This design was run with a modified .lib file in place of the original IHP SG13G2 PDK's. Gate delays, capacitances and power were changed (see the excerpt below), so these are not the results of the original IHP SG13G2. The PDK's .lef, .gds and wire RC files are unchanged.

--- config.mk ---
export PLATFORM = ihp-sg13g2
export DESIGN_NAME = fifo_burst_drain
export DESIGN_NICKNAME = d
export VERILOG_FILES = /design/src/rtl/fifo_burst_drain.sv
export SDC_FILE = /design/constraint.sdc
export NUM_CORES = 1
export LEC_CHECK = 0
export ABC_AREA = 1
export BUFFER_PORTS_ARGS = -buffer_cell sg13g2_buf_2
export CAP_MARGIN = 20
export CORE_UTILIZATION = 54
export CTS_BUF_LIST = sg13g2_buf_8
export DETAILED_ROUTE_END_ITERATION = 10
export HOLD_SLACK_MARGIN = 0.12
export LIB_FILES = /design/modified/sg13g2_stdcell_typ_1p20V_25C.lib
export PLACE_DENSITY = 0.87
export SYNTH_ARGS = -nofsm -noshare
export SYNTH_HDL_FRONTEND = slang
export SYNTH_SLANG_ARGS = --single-unit
--- constraint.sdc ---
create_clock -name i_clk -period 1.1 [get_ports i_clk]
set_input_delay 0.11 -clock i_clk [delete_from_list [all_inputs] [get_ports i_clk]]
set_output_delay 0.11 -clock i_clk [all_outputs]
set_load 0.005 [all_outputs]
--- src/rtl/fifo_burst_drain.sv ---
// -----------------------------------------------------------------------------
// fifo_burst_drain
// Read-side master for a synchronous FIFO. It watches the FIFO fill level,
// pops words and forwards them downstream as framed bursts with first/last
// markers and a constant length field.
//   - A full burst carries BURST_LEN words and starts as soon as that many are
//     present.
//   - A partial burst (1..BURST_LEN-1 words) starts when the FIFO has sat
//     non-empty but short of a full burst for TIMEOUT idle cycles, or at once
//     on i_flush.
// The output is a single registered stage, so with i_ready held high a burst
// streams one beat per cycle.
//
// Ports
//   i_clk         clock
//   i_rst_n       asynchronous active-low reset
//   i_fifo_valid  FIFO head word valid (FIFO not empty)
//   i_fifo_data   FIFO head word
//   i_fifo_level  FIFO occupancy in words
//   o_fifo_ready  pop request; a pop happens when o_fifo_ready & i_fifo_valid
//   i_flush       start a partial burst with whatever the FIFO holds
//   i_ready       downstream accepts the current beat
//   o_valid       output beat valid
//   o_data        output beat data
//   o_first       first beat of a burst
//   o_last        last beat of a burst
//   o_len         burst length, constant for the whole burst
//   o_busy        a burst is in progress
// -----------------------------------------------------------------------------
module fifo_burst_drain #(
    parameter int DATA_WIDTH = 32,
    parameter int LVL_WIDTH  = 9,
    parameter int BURST_LEN  = 16,
    parameter int TO_WIDTH   = 8,
    parameter int TIMEOUT    = 200
) (
    input  logic                  i_clk,
    input  logic                  i_rst_n,
    input  logic                  i_fifo_valid,
    input  logic [DATA_WIDTH-1:0] i_fifo_data,
    input  logic [LVL_WIDTH-1:0]  i_fifo_level,
    output logic                  o_fifo_ready,
    input  logic                  i_flush,
    input  logic                  i_ready,
    output logic                  o_valid,
    output logic [DATA_WIDTH-1:0] o_data,
    output logic                  o_first,
    output logic                  o_last,
    output logic [LVL_WIDTH-1:0]  o_len,
    output logic                  o_busy
);

    localparam logic [LVL_WIDTH-1:0] BURST_LEN_C = LVL_WIDTH'(BURST_LEN);
    localparam logic [TO_WIDTH-1:0]  TIMEOUT_C   = TO_WIDTH'(TIMEOUT);
    localparam logic [TO_WIDTH-1:0]  TO_MAX_C    = {TO_WIDTH{1'b1}};

    typedef enum logic [0:0] {
        ST_IDLE  = 1'b0,
        ST_BURST = 1'b1
    } state_t;

    state_t                  state_q,      state_d;
    logic [LVL_WIDTH-1:0]    rem_cnt_q,    rem_cnt_d;
    logic [TO_WIDTH-1:0]     to_cnt_q,     to_cnt_d;
    logic                    first_pend_q, first_pend_d;
    logic                    valid_q,      valid_d;
    logic [DATA_WIDTH-1:0]   data_q,       data_d;
    logic                    first_q,      first_d;
    logic                    last_q,       last_d;
    logic [LVL_WIDTH-1:0]    len_q,        len_d;

    logic                    level_nz_s;
    logic                    fifo_ready_s;
    logic                    pop_s;
    logic                    start_s;
    logic [LVL_WIDTH-1:0]    start_len_s;

    // FIFO holds at least one word
    assign level_nz_s = (i_fifo_level != {LVL_WIDTH{1'b0}});

    // Next-state, pop request and output-stage update
    always_comb begin
        state_d      = state_q;
        rem_cnt_d    = rem_cnt_q;
        to_cnt_d     = to_cnt_q;
        first_pend_d = first_pend_q;
        valid_d      = valid_q;
        data_d       = data_q;
        first_d      = first_q;
        last_d       = last_q;
        len_d        = len_q;
        fifo_ready_s = 1'b0;
        pop_s        = 1'b0;
        start_s      = 1'b0;
        start_len_s  = {LVL_WIDTH{1'b0}};

        case (state_q)
            ST_IDLE: begin
                // The output stage is empty here, so the level is exact.
                if (i_fifo_level >= BURST_LEN_C) begin
                    start_s     = 1'b1;
                    start_len_s = BURST_LEN_C;
                end else if (level_nz_s && ((to_cnt_q == TIMEOUT_C) || i_flush)) begin
                    start_s     = 1'b1;
                    start_len_s = i_fifo_level;
                end else if (level_nz_s) begin
                    // Saturate so a long idle never wraps back below TIMEOUT.
                    if (to_cnt_q != TO_MAX_C) begin
                        to_cnt_d = to_cnt_q + TO_WIDTH'(1);
                    end else begin
                        to_cnt_d = to_cnt_q;
                    end
                end else begin
                    to_cnt_d = {TO_WIDTH{1'b0}};
                end

                if (start_s) begin
                    state_d      = ST_BURST;
                    len_d        = start_len_s;
                    rem_cnt_d    = start_len_s;
                    first_pend_d = 1'b1;
                    to_cnt_d     = {TO_WIDTH{1'b0}};
                end else begin
                    state_d = ST_IDLE;
                end
            end

            ST_BURST: begin
                // Pop only when the output register is free or draining this cycle.
                fifo_ready_s = (rem_cnt_q != {LVL_WIDTH{1'b0}}) && (!valid_q || i_ready);
                pop_s        = fifo_ready_s && i_fifo_valid;

                if (pop_s) begin
                    data_d       = i_fifo_data;
                    valid_d      = 1'b1;
                    first_d      = first_pend_q;
                    last_d       = (rem_cnt_q == LVL_WIDTH'(1));
                    rem_cnt_d    = rem_cnt_q - LVL_WIDTH'(1);
                    first_pend_d = 1'b0;
                end else if (valid_q && i_ready) begin
                    // The last beat cannot overlap a pop: rem_cnt is already zero.
                    valid_d = 1'b0;
                    if (last_q) begin
                        state_d = ST_IDLE;
                    end else begin
                        state_d = ST_BURST;
                    end
                end else begin
                    state_d = ST_BURST;
                end
            end

            default: begin
                state_d = ST_IDLE;
            end
        endcase
    end

    // State and output registers with asynchronous clear
    always_ff @(posedge i_clk or negedge i_rst_n) begin
        if (!i_rst_n) begin
            state_q      <= ST_IDLE;
            rem_cnt_q    <= {LVL_WIDTH{1'b0}};
            to_cnt_q     <= {TO_WIDTH{1'b0}};
            first_pend_q <= 1'b0;
            valid_q      <= 1'b0;
            data_q       <= {DATA_WIDTH{1'b0}};
            first_q      <= 1'b0;
            last_q       <= 1'b0;
            len_q        <= {LVL_WIDTH{1'b0}};
        end else begin
            state_q      <= state_d;
            rem_cnt_q    <= rem_cnt_d;
            to_cnt_q     <= to_cnt_d;
            first_pend_q <= first_pend_d;
            valid_q      <= valid_d;
            data_q       <= data_d;
            first_q      <= first_d;
            last_q       <= last_d;
            len_q        <= len_d;
        end
    end

    assign o_fifo_ready = fifo_ready_s;
    assign o_valid      = valid_q;
    assign o_data       = data_q;
    assign o_first      = first_q;
    assign o_last       = last_q;
    assign o_len        = len_q;
    assign o_busy       = (state_q == ST_BURST);

endmodule

--- ihp-sg13g2_excerpts/config.mk ---
# From ihp-sg13g2/config.mk (excerpt)
# A value set with ?= is a default, which the design's own settings replace.
export DONT_USE_CELLS += \
sg13g2_lgcp_1 \
sg13g2_sighold \
sg13g2_slgcp_1 \
sg13g2_dfrbp_2
export IO_PLACER_V ?= Metal2
export IO_PLACER_H ?= Metal3
export MIN_ROUTING_LAYER    ?= Metal2
export MAX_ROUTING_LAYER    ?= Metal5
--- ihp-sg13g2_excerpts/tech.lef ---
# From ihp-sg13g2/lef/sg13g2_tech.lef (excerpt)
LAYER Metal1
  TYPE ROUTING ;
  DIRECTION HORIZONTAL ;
  PITCH 0.42 ;
  WIDTH 0.16 ;
END Metal1
LAYER Metal2
  TYPE ROUTING ;
  DIRECTION VERTICAL ;
  PITCH 0.48 ;
  WIDTH 0.20 ;
END Metal2
LAYER Metal3
  TYPE ROUTING ;
  DIRECTION HORIZONTAL ;
  PITCH 0.42 ;
  WIDTH 0.20 ;
END Metal3
LAYER Metal4
  TYPE ROUTING ;
  DIRECTION VERTICAL ;
  PITCH 0.48 ;
  WIDTH 0.20 ;
END Metal4
LAYER Metal5
  TYPE ROUTING ;
  DIRECTION HORIZONTAL ;
  PITCH 0.42 ;
  WIDTH 0.20 ;
END Metal5
# From ihp-sg13g2/lef/sg13g2_stdcell.lef (excerpt)
SITE CoreSite
  CLASS CORE ;
  SIZE 0.48 BY 3.78 ;
END CoreSite
--- ihp-sg13g2_excerpts/setRC.tcl ---
# From ihp-sg13g2/setRC.tcl (excerpt)
# kohm/um and pF/um, for estimates until the routed wires are extracted.
set_layer_rc -layer Metal2 -resistance 2.53519E-03 -capacitance 1.69121E-04
set_layer_rc -layer Metal3 -resistance 1.54329E-03 -capacitance 1.82832E-04
set_layer_rc -layer Metal4 -resistance 6.31424E-04 -capacitance 1.66454E-04
set_layer_rc -layer Metal5 -resistance 6.84051E-04 -capacitance 8.57431E-05
set_wire_rc -signal -resistance 2.07259E-03 -capacitance 1.73072E-04
set_wire_rc -clock -resistance 2.48603E-03 -capacitance 1.44812E-04
--- ihp-sg13g2_excerpts/modified/cells.lib ---
/* modified .lib: these are not the original PDK's values */
/* Excerpt of the modified library that the flow read. Cells: for some kinds of gate, the type with
   the most instances after synthesis (run 1). It also covers part of the worst setup path after
   layout (run 1). Some of that path's arcs have their delay table, with only the index points near
   the path's slews and loads. Further tables are examples, with their first few index points only.
   Other cells, attributes and tables are omitted. */
/* /design/modified/sg13g2_stdcell_typ_1p20V_25C.lib (modified) */
library (sg13g2_stdcell_typ_1p20V_25C) {
  delay_model : table_lookup;
  capacitive_load_unit (1,pf);
  leakage_power_unit : "1pW";
  time_unit : "1ns";
  voltage_unit : "1V";
  input_threshold_pct_fall : 50;
  input_threshold_pct_rise : 50;
  nom_voltage : 1.2;
  output_threshold_pct_fall : 50;
  output_threshold_pct_rise : 50;
  slew_lower_threshold_pct_fall : 20;
  slew_lower_threshold_pct_rise : 20;
  slew_upper_threshold_pct_fall : 80;
  slew_upper_threshold_pct_rise : 80;
  power_lut_template (POWER_7x7ds1) {
    variable_1 : input_transition_time;
    variable_2 : total_output_net_capacitance;
  }
  lu_table_template (TIMING_DELAY_7x7ds1) {
    variable_1 : input_net_transition;
    variable_2 : total_output_net_capacitance;
  }
  power_lut_template (passive_POWER_7x1ds1) {
    variable_1 : input_transition_time;
  }
  cell (sg13g2_a21oi_2) {
    area : 14.5152;
    cell_leakage_power : 654.786;
    pin (Y) {
      direction : "output";
      function : "!((A1*A2)+B1)";
      max_capacitance : 0.6;
      timing () {
        related_pin : "A1";
        timing_sense : negative_unate;
        timing_type : combinational;
        cell_fall (TIMING_DELAY_7x7ds1) {
          index_1 ("0.0186, 0.0966");
          index_2 ("0.001, 0.0468");
          values ( \
            "0.0299584, 0.110912", \
            "0.0528908, 0.145798" \
          );
        }
      }
      internal_power () {
        related_pin : "B1";
        rise_power (POWER_7x7ds1) {
          index_1 ("0.0186, 0.0966, 0.174");
          index_2 ("0.001, 0.0468, 0.078");
          values ( \
            "0.00755134, 0.00928856, 0.00914697", \
            "0.00752799, 0.00853715, 0.00844716", \
            "0.00832521, 0.00812089, 0.0083713" \
          );
        }
      }
    }
    pin (A1) {
      direction : "input";
      capacitance : 0.00488295;
    }
    pin (A2) {
      direction : "input";
      capacitance : 0.00510744;
    }
    pin (B1) {
      direction : "input";
      capacitance : 0.00473769;
    }
  }
  cell (sg13g2_and2_1) {
    area : 9.072;
    cell_leakage_power : 185.774;
    pin (X) {
      direction : "output";
      function : "(A*B)";
      max_capacitance : 0.3;
      timing () {
        related_pin : "A";
        timing_sense : positive_unate;
        timing_type : combinational;
        cell_fall (TIMING_DELAY_7x7ds1) {
          index_1 ("0.0186, 0.0966");
          index_2 ("0.001, 0.0234");
          values ( \
            "0.0389025, 0.0774856", \
            "0.0620569, 0.101602" \
          );
        }
      }
    }
    pin (A) {
      direction : "input";
      capacitance : 0.00284767;
    }
    pin (B) {
      direction : "input";
      capacitance : 0.00284045;
    }
  }
  cell (sg13g2_and3_2) {
    area : 12.7008;
    pin (X) {
      direction : "output";
      function : "(A*B*C)";
      max_capacitance : 0.6;
      timing () {
        related_pin : "A";
        timing_sense : positive_unate;
        timing_type : combinational;
        cell_rise (TIMING_DELAY_7x7ds1) {
          index_1 ("0.0186, 0.0966");
          index_2 ("0.001, 0.0468");
          values ( \
            "0.0773207, 0.138441", \
            "0.101213, 0.162794" \
          );
        }
      }
    }
    pin (A) {
      direction : "input";
      capacitance : 0.002861;
    }
    pin (B) {
      direction : "input";
      capacitance : 0.00282684;
    }
    pin (C) {
      direction : "input";
      capacitance : 0.00283118;
    }
  }
  cell (sg13g2_buf_16) {
    area : 45.36;
    cell_leakage_power : 2327.46;
    pin (X) {
      direction : "output";
      function : "A";
      max_capacitance : 4.8;
    }
    pin (A) {
      direction : "input";
      capacitance : 0.0151744;
    }
  }
  cell (sg13g2_buf_2) {
    area : 9.072;
    pin (X) {
      direction : "output";
      function : "A";
      max_capacitance : 0.6;
      timing () {
        related_pin : "A";
        timing_sense : positive_unate;
        timing_type : combinational;
        cell_fall (TIMING_DELAY_7x7ds1) {
          index_1 ("0.0186, 0.0966");
          index_2 ("0.001, 0.0468");
          values ( \
            "0.0659315, 0.132373", \
            "0.105115, 0.172961" \
          );
        }
      }
    }
    pin (A) {
      direction : "input";
      capacitance : 0.00233114;
    }
  }
  cell (sg13g2_dfrbpq_1) {
    area : 48.9888;
    cell_leakage_power : 1138.45;
    pin (Q) {
      direction : "output";
      function : "IQ";
      max_capacitance : 0.3;
    }
    pin (CLK) {
      direction : "input";
      capacitance : 0.00288047;
      internal_power () {
        rise_power (passive_POWER_7x1ds1) {
          index_1 ("0.0186, 0.0966");
          values ( \
            "0.0184482, 0.017803" \
          );
        }
      }
    }
    pin (D) {
      direction : "input";
      capacitance : 0.0014764;
    }
    pin (RESET_B) {
      direction : "input";
      capacitance : 0.00529013;
    }
    ff (IQ,IQN) {
      clear : "RESET_B'";
      clocked_on : "CLK";
      next_state : "D";
    }
  }
  cell (sg13g2_dfrbpq_2) {
    area : 50.8032;
    pin (Q) {
      direction : "output";
      function : "IQ";
      max_capacitance : 0.6;
      timing () {
        related_pin : "CLK";
        timing_sense : non_unate;
        timing_type : rising_edge;
        cell_fall (TIMING_DELAY_7x7ds1) {
          index_1 ("0.0186, 0.0966");
          index_2 ("0.001, 0.0468");
          values ( \
            "0.15512, 0.213127", \
            "0.190067, 0.248007" \
          );
        }
      }
    }
    pin (CLK) {
      direction : "input";
      capacitance : 0.00289022;
    }
    pin (D) {
      direction : "input";
      capacitance : 0.00148021;
    }
    pin (RESET_B) {
      direction : "input";
      capacitance : 0.00533595;
    }
    ff (IQ,IQN) {
      clear : "RESET_B'";
      clocked_on : "CLK";
      next_state : "D";
    }
  }
  cell (sg13g2_inv_1) {
    area : 5.4432;
    cell_leakage_power : 91.9847;
    pin (Y) {
      direction : "output";
      function : "!(A)";
      max_capacitance : 0.3;
      timing () {
        related_pin : "A";
        timing_sense : negative_unate;
        timing_type : combinational;
        cell_rise (TIMING_DELAY_7x7ds1) {
          index_1 ("0.0186, 0.0966");
          index_2 ("0.001, 0.0234");
          values ( \
            "0.0154235, 0.0636727", \
            "0.0298751, 0.0955342" \
          );
        }
      }
    }
    pin (A) {
      direction : "input";
      capacitance : 0.00312552;
    }
  }
  cell (sg13g2_nand2_1) {
    area : 7.2576;
    cell_leakage_power : 114.556;
    pin (Y) {
      direction : "output";
      function : "!(A*B)";
      max_capacitance : 0.3;
      timing () {
        related_pin : "A";
        timing_sense : negative_unate;
        timing_type : combinational;
        cell_rise (TIMING_DELAY_7x7ds1) {
          index_1 ("0.0186, 0.0966");
          index_2 ("0.001, 0.0234, 0.039");
          values ( \
            "0.0265801, 0.101627, 0.152212", \
            "0.0511356, 0.15153, 0.20392" \
          );
        }
      }
    }
    pin (A) {
      direction : "input";
      capacitance : 0.00305909;
    }
    pin (B) {
      direction : "input";
      capacitance : 0.00315681;
    }
  }
  cell (sg13g2_nor2_1) {
    area : 7.2576;
    cell_leakage_power : 117.751;
    pin (Y) {
      direction : "output";
      function : "!(A+B)";
      max_capacitance : 0.3;
      internal_power () {
        related_pin : "B";
        rise_power (POWER_7x7ds1) {
          index_1 ("0.0186, 0.0966");
          index_2 ("0.001, 0.0234");
          values ( \
            "0.00272673, 0.00323673", \
            "0.0026249, 0.00292754" \
          );
        }
      }
    }
    pin (A) {
      direction : "input";
      capacitance : 0.00325353;
    }
    pin (B) {
      direction : "input";
      capacitance : 0.00312339;
    }
  }
  cell (sg13g2_nor2_2) {
    area : 10.8864;
    pin (Y) {
      direction : "output";
      function : "!(A+B)";
      max_capacitance : 0.3;
      timing () {
        related_pin : "A";
        timing_sense : negative_unate;
        timing_type : combinational;
        cell_rise (TIMING_DELAY_7x7ds1) {
          index_1 ("0.0186, 0.0966");
          index_2 ("0.001, 0.0234");
          values ( \
            "0.0397885, 0.107265", \
            "0.0633554, 0.138267" \
          );
        }
      }
    }
    pin (A) {
      direction : "input";
      capacitance : 0.00620955;
    }
    pin (B) {
      direction : "input";
      capacitance : 0.00599662;
    }
  }
  cell (sg13g2_or2_1) {
    area : 9.072;
    cell_leakage_power : 284.94;
    pin (X) {
      direction : "output";
      function : "(A+B)";
      max_capacitance : 0.3;
      timing () {
        related_pin : "A";
        timing_sense : positive_unate;
        timing_type : combinational;
        cell_rise (TIMING_DELAY_7x7ds1) {
          index_1 ("0.0186, 0.0966");
          index_2 ("0.001, 0.0234, 0.039");
          values ( \
            "0.0434024, 0.0942026, 0.127646", \
            "0.0720184, 0.123222, 0.156706" \
          );
        }
      }
    }
    pin (A) {
      direction : "input";
      capacitance : 0.00259219;
    }
    pin (B) {
      direction : "input";
      capacitance : 0.00241198;
    }
  }
  cell (sg13g2_tielo) {
    area : 7.2576;
    cell_leakage_power : 137.678;
    pin (L_LO) {
      direction : "output";
      function : "0";
    }
  }
  cell (sg13g2_xnor2_1) {
    area : 14.5152;
    cell_leakage_power : 266.831;
    pin (Y) {
      direction : "output";
      function : "!(A^B)";
      max_capacitance : 0.3;
      timing () {
        related_pin : "A";
        timing_sense : non_unate;
        timing_type : combinational;
        cell_rise (TIMING_DELAY_7x7ds1) {
          index_1 ("0.0186, 0.0966");
          index_2 ("0.001, 0.0234");
          values ( \
            "0.0592917, 0.203192", \
            "0.0893122, 0.238255" \
          );
        }
      }
    }
    pin (A) {
      direction : "input";
      capacitance : 0.0059591;
    }
    pin (B) {
      direction : "input";
      capacitance : 0.00539361;
    }
  }
}
(results with the modified .lib)
Word-level counts from Yosys, hierarchy flattened
Index checks and enable logic that the tools add are counted.

Register bits: 63. Logic and storage cells: 60.

Add/sub/neg operators: 2. Magnitude comparators: 1. Eq/ne operators: 8. Mux-type cells: 24. Bitwise gates (word level): 1. Reductions and logical operators: 15.

Operators with widths (number): $mux 8 (5); $mux 9 (4); $pmux 9 s2 (1); $reduce_bool 9->1 (2); $mux 1 (12); $eq 9x1->1 const B (1); $ge 9x5->1 const B (1); $sub 9x1->9 const B (1); $add 8x1->8 const B (1); $eq 8x8->1 const B (1); $ne 2x1->1 const B (4); $ne 8x8->1 const B (1); $reduce_and 2->1 (4); $logic_and 1x1->1 (4); $pmux 1 s2 (2); $reduce_and 4->1 (1); $ne 3x1->1 const B (1); $logic_or 1x1->1 (2); $reduce_bool 2->1 (1); $logic_not 1->1 (1); $not 1->1 (1).

Logic depth before layout (Yosys ltp)
Gate-level depths: netlist (run 1).

Word-level depth: 8. Depth in mapped cells: 10. Gate-level depth less buffers: 10.

Least setup slack after synthesis (run 1)
Ideal clock, no wire load.

Kind: reg2reg. Start point: reg rem_cnt_q[1]. End point: reg data_q[0], in the netlist o_data[0]. Library setup time: 0.110 ns. Arrival: 0.875 ns. Required time: 0.990 ns. Slack: 0.115 ns. Cell stages (with the launch flop): 9. Path buffers: 2. Clock period less this slack: 0.985 ns. Path through: dfrbpq_1 > nor2_2 > and3_2 > and3_2 > a21oi_2 > nand2_2 > buf_16 > buf_16 > a21oi_2.

Word-level cells in the longest chain between the ends: 4.

RTL lines: from (decl) (line 63) `logic [LVL_WIDTH-1:0] rem_cnt_q, rem_cnt_d;`; from (signal assigned) (line 163) `rem_cnt_q <= {LVL_WIDTH{1'b0}};`; from (signal assigned) (line 173) `rem_cnt_q <= rem_cnt_d;`; $reduce_bool 9->1 (line 130) `fifo_ready_s = (rem_cnt_q != {LVL_WIDTH{1'b0}}) && (!valid_q || i_ready);`; $logic_and 1x1->1 (line 130); $logic_and 1x1->1 (line 131) `pop_s = fifo_ready_s && i_fifo_valid;`; $reduce_and 2->1 (no source line); to (signal assigned) (line 167) `data_q <= {DATA_WIDTH{1'b0}};`; to (signal assigned) (line 177) `data_q <= data_d;`; to (decl) (line 67) `logic [DATA_WIDTH-1:0] data_q, data_d;`.

Every way passes these cells. A chain may end at the register's enable or synchronous reset.

Worst setup path after layout (run 1)
Start point: reg rem_cnt_q[3]. End point: out o_fifo_ready.

Word-level cells in the longest chain between the ends: 3.

RTL lines: $reduce_bool 9->1 (line 130); $logic_and 1x1->1 (line 130); $mux 1 (line 97) `case (state_q)`; to (decl) (line 42) `output logic o_fifo_ready,`.

Every way passes these cells.

Cells and area after synthesis (run 1), for the excerpt's cell types
Instances and area: inv_1 (number 63, area of all instances 342.9 um2); nor2_1 (number 61, area of all instances 442.7 um2); dfrbpq_1 (number 59, area of all instances 2890.3 um2); a21oi_2 (number 39, area of all instances 566.1 um2); nand2_1 (number 22, area of all instances 159.7 um2); and2_1 (number 13, area of all instances 117.9 um2); xnor2_1 (number 5, area of all instances 72.6 um2); buf_16 (number 4, area of all instances 181.4 um2); or2_1 (number 3, area of all instances 27.2 um2); and3_2 (number 2, area of all instances 25.4 um2); nor2_2 (number 2, area of all instances 21.8 um2); tielo (number 1, area of all instances 7.3 um2); types not in the excerpt (18) (number 64, area of all instances 709.2 um2); total (number 338, area of all instances 5564.6 um2).

Slew, load and delay along the final worst setup path (run 1)
Loads are pin plus wire capacitance. Wire resistance can move a delay away from a plain table lookup.

Kind: reg2out. Clock arrival at the launching flip-flop: 0.2303 ns.

Arcs: dfrbpq_2 (timing arc CLK -> Q, edge in and out rise -> fall, input wire delay 0.0000 ns, input slew 0.0284 ns, load 0.0112 pF, cell delay 0.1724 ns); nor2_2 (timing arc A -> Y, edge in and out fall -> rise, input wire delay 0.0001 ns, input slew 0.0285 ns, load 0.0130 pF, cell delay 0.0794 ns); and3_2 (timing arc A -> X, edge in and out rise -> rise, input wire delay 0.0002 ns, input slew 0.0708 ns, load 0.0080 pF, cell delay 0.1026 ns); and3_2 (timing arc A -> X, edge in and out rise -> rise, input wire delay 0.0001 ns, input slew 0.0298 ns, load 0.0140 pF, cell delay 0.0981 ns); a21oi_2 (timing arc A1 -> Y, edge in and out rise -> fall, input wire delay 0.0001 ns, input slew 0.0367 ns, load 0.0099 pF, cell delay 0.0515 ns); buf_2 (timing arc A -> X, edge in and out fall -> fall, input wire delay 0.0001 ns, input slew 0.0411 ns, load 0.0141 pF, cell delay 0.0963 ns); and2_1 (timing arc A -> X, edge in and out fall -> fall, input wire delay 0.0001 ns, input slew 0.0368 ns, load 0.0044 pF, cell delay 0.0501 ns); buf_2 (timing arc A -> X, edge in and out fall -> fall, input wire delay 0.0000 ns, input slew 0.0171 ns, load 0.0094 pF, cell delay 0.0773 ns).

Arrival: 0.9588 ns. Required time: 0.9900 ns. Slack: 0.0312 ns.

(results with the modified .lib)
==> metrics.yaml, run 1 <==
cts_tree: "built"
finalNonFillerCells: 518
min_to: "rem_cnt_q[8]"
grt_max_degree: 17
worstHoldStart: "i_fifo_valid"
diodes: 0
clk_pin_slew_ps: 30
relSlewSlack_pct: 88.4
rsz0062_at_grt: "yes"
rows: 26
setup_violations: 0
place.gp.congestion: 0.531
arrival_ps: 960
crit_fanout: 3
hp-class: "in2reg"
clock_sinks: 59
max_freq_mhz: 936
cts_root_buf: "buf_8"
syn_area_per_cell_sq_um: 16.5
initial_core_util_pct: 56.2
finalMaxSlewViolations: 0
violations: "max-fanout violations"
power_density_nw_per_um2: 1560
worstSetupPathType: "reg2out"
finClkSkew_ps: 2.61
num_vias: 2766
tap_cells: 0
yosysUniqueCellTypes: 30
finalHoldViolations: 0
io_buffers: 87
status: "finished with violations"
period_share_pct: 97.2
reg2reg_from: "rem_cnt_q[3]"
cts_made_buffers: 17
clock_latency_ps: 230
detail_route.iter0.violations: 194
r2r_slack_ps: 60
crit_path_top_delay_cell: "dfrbpq_2"
max-cap-violations: 0
worstPathRequired_ps: 990
timing.hold.ws_ps: 137
yosysWarnings: 1
coreArea_sq_um: 9910
placed_cells: 455
antenna_left: 0
die-area_sq_um: 18600
reg2reg_depth: 9
critPathCaptureType: "primary output"
drive_gt1_share_pct: 35.3
drc_errors: 0
r2r-end: "o_data[26]"
postSynthCellCount: 338
die_h_um: 137
path_cells: "nor2_2, and3_2, and3_2, a21oi_2, buf_2, and2_1, buf_2"
wl_mm: 11.7
ys_ff_latch: 59
grt_pass1_vias: 2802
grt_usage_pct: 8.88
place_hpwl_mm: 8.18
ir_drop_v: 0.0265
hold_depth: 5
die_w_um: 137
grt_first_pass_wirelength_mm: 18.0
clk_path_buf_depth: 2
worst_pin_slew_ps: 292
vias_per_cell: 5.34
firstDrtPassIters: 4
drv_fanout: 1
antenna_found_initial: 0
slowest_delay_ps: 170
p_leak_nw: 454
startpoint_type: "register"
overflow: 0
final_nets: 561
syn-cell-area_sq_um: 5560
utilization_pct: 76.8
ios: 92
ys_seq_area_share_pct: 51.9
wl_per_cell_um: 22.6
htreeDepth: 4
area_delta_synth_final_pct: 36.8
period_minus_slack_ps: 1070
[cell usage in the layout (no fill, tap or decap), types with 3 or more instances in the layout]
| cell | synthesis | layout |
|---|---|---|
| tielo | 1 | 4 |
| nor3_1 | 4 | 4 |
| dlygate4sd3_1 | 0 | 33 |
| inv_1 | 63 | 68 |
| a22oi_1 | 5 | 5 |
| or2_1 | 3 | 3 |
| a21o_1 | 6 | 6 |
| buf_8 | 3 | 28 |
| xnor2_1 | 5 | 5 |
| nor2_1 | 61 | 59 |
| and2_1 | 13 | 13 |
| and3_1 | 5 | 5 |
| nor2_2 | 2 | 4 |
| a21oi_1 | 19 | 18 |
| dfrbpq_1 | 59 | 55 |
| nand2_1 | 22 | 22 |
| buf_2 | 0 | 97 |
| buf_1 | 4 | 25 |
| buf_4 | 3 | 3 |
| a21oi_2 | 39 | 40 |
| dfrbpq_2 | 0 | 4 |
[Yosys cell counts]
master	instances	area, sq um
buf_16	4	181
and2_1	13	118
inv_1	63	343
nand2b_1	2	18.1
inv_2	2	14.5
and3_1	5	63.5
nor3_1	4	36.3
nor2_2	2	21.8
nand3b_1	1	12.7
or2_1	3	27.2
nor4_1	2	21.8
nand3_1	1	9.07
a22oi_1	5	54.2
nor3_2	1	16.3
a21oi_1	19	172
nor2b_1	1	9.07
buf_4	3	43.5
buf_8	3	70.8
nor2_1	61	443
and3_2	2	25.4
nand4_1	1	10.9
a21o_1	6	76.2
nand2_1	22	160
tielo	1	7.26
a21oi_2	39	566
dfrbpq_1	59	2890
nand2_2	2	21.8
buf_1	4	29.0
xnor2_1	5	72.6
xor2_1	2	29.0
[report_power, final]
group	switching [mW]	internal, mW
Combinational	1.09	1.67
Sequential	0.321	6.65
Clock	0.597	1.51
[metrics by stage]
step	power, mW	cell area, sq um	setup WS, ps	TNS, ps
6_report	11.8	7610	31.2	0
5_1_grt	12.3	7610	-18.5	-39.8
2_1_floorplan	8.48	5590	115	0
4_1_cts	11.8	7530	10.6	0
3_3_place_gp	9.48	6550	52.2	0
3_5_place_dp	9.57	6560	-1.85	-2.28
[critical path, delay by kind of cell (launching register included)]
family                 cells  cell delay (ps)
AND/OR/NAND/NOR            4              330
buffers and inverters      2              180
flip-flops                 1              170
AO/OA/AOI/OAI              1               50
[how the worst max path moves through the flow]
stage | from | end | slack (ps) | cells after the start
CTS | rem_cnt_q[1] | o_fifo_ready | 10 | 7
global placement | rem_cnt_q[3] | rem_cnt_q[5] | 50 | 9
global route | rem_cnt_q[3] | o_fifo_ready | -20 | 7
finish | rem_cnt_q[3] | o_fifo_ready | 30 | 7
detailed placement | rem_cnt_q[3] | rem_cnt_q[6] | -2 | 9
floorplan | rem_cnt_q[1] | o_data[0] | 110 | 8
[kinds of logic after synthesis]
kind of cell	after synthesis	share of synthesized area, %
simple gates	123	18.2
buf+inv	79	12.3
compound gates	69	15.6
flops	59	51.9
xor+xnor	7	1.83
other cells	1	0.130
[per-layer routing]
metal	part of all wire [%]	wire length, um	track usage [%]
Metal2	57	6690	24.1
Metal3	40	4670	12.8
Metal5	0	0	0
Metal4	2.9	344	0
[layout make-up]
class	instances	area (sq um)
repair buffers	169	1900
inverters	65	357
flip-flops and latches	59	2900
multi-input cells	199	2000
clock inverters	5	27.2
tie cells	4	29.0
clock buffers	17	401
fillers	399	2290
[flip-flops by register name (all words and copies together), names as in the netlist]
name,cells
o_data,32
o_valid,1
to_cnt_q,8
first_pend_q,1
o_len,5
rem_cnt_q,9
o_busy,1
o_first,1
o_last,1
[repair_timing]
| action | in CTS | in global routing |
|---|---|---|
| hold buffers | 33 | 0 |
| gates resized for setup | 2 | 9 |
| pin swaps | 0 | 7 |
| endpoints found under the setup margin | 3 | 42 |
| hold endpoints to repair | 34 | 0 |
| setup buffers | 0 | 8 |
No activity file was read; power rests on OpenSTA's default activity.
==> inputs of run 2 (changes only) <==
SETUP_SLACK_MARGIN = 0.2   (was unset)
(results with the modified .lib)
==> run 2 against run 1 <==
- the flow finishes with violations (max-fanout violations, negative setup slack)
- via count up 26%
- critical path type is now reg2reg
- final cell count rose by 7.3%
- largest power group unchanged
- die area unchanged
- critical endpoint is now o_data[21]
==> metrics.yaml, run 2 (synthesis gave the netlist of run 1 again) <==
area_delta_synth_final_pct: 57.2
ios: 92  # unchanged
htreeDepth: 4  # unchanged
p_leak_nw: 366  # -19%
critPathCaptureType: "register"
detail_route.iter0.violations: 478  # +150%
cts_root_buf: "buf_8"
clkPwrFrac_pct: 16.4  # -1.4 points
clock_latency_ps: 240  # about the same
placed_cells: 457  # +0.44%
tap_cells: 0  # unchanged
cts_made_buffers: 17  # unchanged
vias_per_cell: 6.29  # +18%
rsz0062_at_grt: "yes"
finalNonFillerCells: 556  # +7.3%
p_int_mw: 10.7  # +8.8%
setup_tns_ps: -17.4  # -17.4 ps
wl_mm: 18.0  # +53%
switchingPower_mw: 2.66  # +32%
crit_fanout: 8  # +5
power_density_nw_per_um2: 1530  # -1.9%
status: "finished with violations"
hp-class: "in2reg"
cts_tree: "built"
antenna_found_initial: 0  # unchanged
place_hpwl_mm: 8.47  # +3.5%
combPwrFrac_pct: 30.7  # +7.3 points
startpoint_type: "register"
layout_common_cells: "buf_2, inv_1, buf_1, a21oi_2, dfrbpq_1"
clock_sinks: 59  # unchanged
grt_usage_pct: 10.7  # +1.8 points
setup_ws_ps: -13.1  # -44.3 ps
drv_fanout: 1  # unchanged
io_buffers: 87  # unchanged
antenna_left: 0  # unchanged
swShare_pct: 19.9  # +2.9 points
ir_drop_v: 0.0167  # -37%
num_vias: 3496  # +26%
finClkSkew_ps: 9.31  # +6.70 ps
rows: 26  # unchanged
slowest_delay_ps: 180  # about the same
wl_metal4_mm: 2.38  # +590%
largest_register_ffs: 32  # unchanged
max_freq_mhz: 898  # -4.0%
hold_depth: 4  # -1
arrival_ps: 1230  # +270 ps
die_h_um: 137  # unchanged
pwr-share-seq_pct: 52.9  # -6.0 points
worst_pin_slew_ps: 276  # -16.3 ps
violations: "max-fanout violations, negative setup slack"
grt_max_degree: 17  # unchanged
diodes: 0  # unchanged
metal2_length_mm: 9.12  # +36%
coreArea_sq_um: 9910  # unchanged
final_common_cell: "buf_2"
crit_path_top_delay_cell: "dfrbpq_2"
finalHoldViolations: 0  # unchanged
worstSetupPathType: "reg2reg"
worstPathRequired_ps: 1220  # +230 ps
drc_errors: 0  # unchanged
wl_metal3_mm: 6.45  # +38%
clk_pin_slew_ps: 30  # about the same
period_share_pct: 101  # +4.0 points
reg2reg_depth: 10  # +1
firstDrtPassIters: 5  # +1
grt_pass1_vias: 3072  # +9.6%
overflow: 0  # unchanged
path_cells: "nor2_2, and3_2, and3_2, a21oi_2, nand2_2, buf_8, buf_16, buf_16, nor2_2, a21oi_2"
die-area_sq_um: 18600  # unchanged
final_nets: 599  # +6.8%
period_minus_slack_ps: 1110  # +44.3 ps
drive_gt1_share_pct: 49.1  # +14 points
grt_first_pass_wirelength_mm: 21.5  # +19%
relSlewSlack_pct: 89.0  # +0.65 points
finalMaxSlewViolations: 0  # unchanged
die_w_um: 137  # unchanged
max-cap-violations: 0  # unchanged
place.gp.congestion: 0.547  # +3.0%
wl_per_cell_um: 32.3  # +43%
clk_path_buf_depth: 2  # unchanged
initial_core_util_pct: 56.2  # unchanged
setup_violations: 3  # +3
r2r_slack_ps: -10  # -70 ps
==> run 2: routing by layer <==
metal | up-vias | global-route usage (%) | part of all wire [%]
Metal1 | 1527 | - | -
Metal3 | 321 | 13.6 | 36
Metal5 | - | 0 | 0.078
Metal4 | 3 | 0.659 | 13
Metal2 | 1645 | 30.4 | 51
==> run 2: layout make-up <==
cell class                      instances  area, sq um
Clock inverter                          5         27.2
Sequential cell                        59         2910
Timing Repair Buffer                  207         2750
Clock buffer                           17          401
Tie cell                                4         29.0
Multi-Input combinational cell        199         2260
Inverter                               65          370
Fill cell                             251         1160
==> run 2: critical path: cells and delay by family (launching register included) <==
| kind | cells | cell delay [ps] |
|---|---|---|
| AO/OA/AOI/OAI | 2 | 150 |
| buffers and inverters | 3 | 290 |
| flip-flops | 1 | 180 |
| AND/OR/NAND/NOR | 5 | 380 |
==> run 2: worst paths after layout <==
kind,end,startpoint
worst max-delay path,o_data[21],rem_cnt_q[2]
worst min-delay path,o_len[0],i_fifo_level[0]
worst max register to register,o_data[21],rem_cnt_q[2]
worst min register to register,o_data[4],o_data[4]
max in group asynchronous,o_data[24],i_rst_n
min in group asynchronous,rem_cnt_q[2],i_rst_n
==> run 2: per-stage QoR <==
step | util, % | total power, mW | hold WS [ps] | worst slack [ps] | instance area [sq um]
detailed placement | 66.4 | 9.56 | 245 | 23.0 | 6580
CTS | 83.5 | 12.4 | 124 | 30.5 | 8280
global placement | 66.4 | 9.45 | 240 | 60.4 | 6580
floorplan | - | 8.49 | 200 | 123 | 5620
finish | 88.3 | 13.4 | 130 | -13.1 | 8750
global route | 88.3 | 13.7 | 126 | -71.4 | 8750
==> run 2: power by group through the flow <==
stage               sequential [mW]  clock (mW)  combinational [mW]
floorplan                      6.94           0                1.55
global placement               6.97           0                2.49
detailed placement             6.99           0                2.57
CTS                            6.99        2.13                3.29
global route                   7.13        2.30                4.29
finish                         7.07        2.19                4.09
==> run 2: what timing repair did <==
action | CTS | global route
gates resized for setup | 83 | 45
gates cloned | 0 | 0
endpoints found under the setup margin | 59 | 61
hold buffers | 32 | 0
setup buffers | 37 | 8
endpoints found under the hold margin | 32 | 0
pin swaps | 23 | 20
==> inputs of run 3 (changes only) <==
==> constraint.sdc (replaced) <==
create_clock -name i_clk -period 1.1 [get_ports i_clk]
set_input_delay 0 -clock i_clk [delete_from_list [all_inputs] [get_ports i_clk]]
set_output_delay 0 -clock i_clk [all_outputs]
set_load 0.005 [all_outputs]
(results with the modified .lib)
==> run 3 against run 2 <==
- sequential share of layout area shrank 0.54 points
- sequential cell count is the same
- the flow still finishes with violations (max-fanout violations, negative setup slack)
- final area grew 1.6%
- die area is the same
- critical path type unchanged
- non-clock buffer count grew 6
- core utilization grew 1.4 points
- clock skew shrank 3.1 ps
- clock power is essentially flat
==> metrics.yaml, run 3 (synthesis gave the netlist of run 1 again) <==
status: "finished with violations"
violations: "max-fanout violations, negative setup slack"
place.gp.congestion: 0.545  # -0.37%
crit_fanout: 5  # -3
wl_metal3_mm: 6.90  # +7.0%
drc_errors: 0  # unchanged
initial_core_util_pct: 56.2  # unchanged
die-area_sq_um: 18600  # unchanged
area_delta_synth_final_pct: 59.8
finalMaxSlewViolations: 0  # unchanged
r2r_slack_ps: -60  # -40 ps
relSlewSlack_pct: 88.9  # about the same
cts_tree: "built"
hp-class: "in2reg"
setup_violations: 26  # +23
reg2reg_depth: 10  # unchanged
arrival_ps: 1280  # +50 ps
cts_made_buffers: 17  # unchanged
worstHoldStart: "i_fifo_valid"
num_vias: 3653  # +4.5%
clock_sinks: 59  # unchanged
wl_per_cell_um: 33.9  # +4.9%
grt_first_pass_wirelength_mm: 22.2  # +3.0%
worstSetupPathType: "reg2reg"
vias_per_cell: 6.50  # +3.4%
final_common_cell: "buf_2"
tap_cells: 0  # unchanged
min_to: "o_valid"
die_h_um: 137  # unchanged
final_nets: 605  # +1.0%
wl_mm: 19.0  # +6.0%
finClkSkew_ps: 6.17  # -3.14 ps
rsz0062_at_grt: "yes"
critPathCaptureType: "register"
grt_usage_pct: 10.9  # +0.22 points
max-cap-violations: 0  # unchanged
rows: 26  # unchanged
final_cell_area_sq_um: 8890  # +1.6%
grt_max_degree: 17  # unchanged
period_share_pct: 105  # +4.0 points
firstDrtPassIters: 5  # unchanged
antenna_left: 0  # unchanged
finalNonFillerCells: 562  # +1.1%
p_leak_nw: 361  # -1.5%
largest_register_ffs: 32  # unchanged
period_minus_slack_ps: 1160  # +44.4 ps
r2r-end: "o_data[25]"
finalHoldViolations: 0  # unchanged
ios: 92  # unchanged
detail_route.iter0.violations: 491  # +2.7%
clk_path_buf_depth: 2  # unchanged
startpoint_type: "register"
drive_gt1_share_pct: 48.4  # -0.70 points
metal2_length_mm: 9.65  # +5.8%
ir_drop_v: 0.0142  # -15%
pre_cts_ws_ps: 32.3  # +9.21 ps
die_w_um: 137  # unchanged
reg2reg_from: "rem_cnt_q[2]"
placed_area_sq_um: 6590  # +0.14%
layout_common_cells: "buf_2, inv_1, a21oi_2, dfrbpq_1, buf_1"
overflow: 0  # unchanged
diodes: 0  # unchanged
p_total_mw: 13.6  # +1.6%
max_freq_mhz: 864  # -3.8%
coreArea_sq_um: 9910  # unchanged
power_density_nw_per_um2: 1530  # about the same
fillers: 213  # -15%
cts_root_buf: "buf_8"
antenna_found_initial: 0  # unchanged
io_buffers: 87  # unchanged
place_hpwl_mm: 8.33  # -1.7%
setup_ws_ps: -57.5  # -44.4 ps
drv_fanout: 1  # unchanged
hold_depth: 5  # +1
htreeDepth: 4  # unchanged
placed_cells: 458  # +0.22%
wl_metal4_mm: 2.44  # +2.7%
grt_pass1_vias: 3245  # +5.6%
worstPathRequired_ps: 1220  # about the same
clk_pin_slew_ps: 30  # about the same
worst_pin_slew_ps: 277  # +1.55 ps
setup_tns_ps: -536  # -518 ps
clock_latency_ps: 240  # about the same
[run 3: worst max path at each step]
stage            startpoint            to  slack (ps)  cells after the start
2_1_floorplan  rem_cnt_q[1]     o_data[0]         120                      8
3_3_place_gp    to_cnt_q[0]  rem_cnt_q[0]          70                      9
3_5_place_dp   rem_cnt_q[2]    o_data[30]          30                      9
4_1_cts        rem_cnt_q[0]    o_data[10]          90                      9
5_1_grt        rem_cnt_q[2]        o_last        -120                     11
6_report       rem_cnt_q[2]    o_data[25]         -60                     10
[run 3: layout make-up]
| class | instances | area [sq um] | area share [%] |
|---|---|---|---|
| multi-input combinational | 199 | 2250 | 25.3 |
| clock buffer | 17 | 401 | 4.51 |
| sequential | 59 | 2910 | 32.7 |
| tie | 4 | 29.0 | 0.327 |
| clock inverter | 5 | 27.2 | 0.306 |
| inverter | 65 | 368 | 4.14 |
| timing repair buffer | 213 | 2910 | 32.7 |
[run 3: through the flow]
stage / utilization, % / hold slack (ps)
floorplan: - / 90.2
global placement: 66.5 / 168
global route: 89.7 / 88.8
finish: 89.7 / 93.8
detailed placement: 66.5 / 171
CTS: 83.2 / 37.2
[run 3: what timing repair did]
action,4_1_cts,5_1_grt
pin swaps,21,13
setup buffers,29,15
setup endpoints to repair,57,59
endpoints found under the hold margin,49,4
gates resized for setup,67,67
hold buffers,37,1
[run 3: layer usage]
metal / global-route usage [%] / share of wire, % / vias to the layer above
Metal5: 0 / 0.22 / -
Metal4: 1.04 / 13 / 10
Metal3: 15.2 / 36 / 327
Metal2: 29.1 / 51 / 1771
Metal1: - / - / 1545
[run 3: critical path, cell delays in order, from the launching register on]
cell	delay, ps
dfrbpq_2	180
nor2_2	40
and3_2	70
and3_2	60
a21oi_2	80
nand2_2	150
buf_8	140
buf_16	90
buf_16	80
nor2_2	90
a21oi_2	40
[run 3: power by group]
group | total [mW] | switching, mW | internal [mW]
clock network | 2.19 | 0.683 | 1.51
registers | 7.07 | 0.396 | 6.67
logic | 4.31 | 1.70 | 2.61
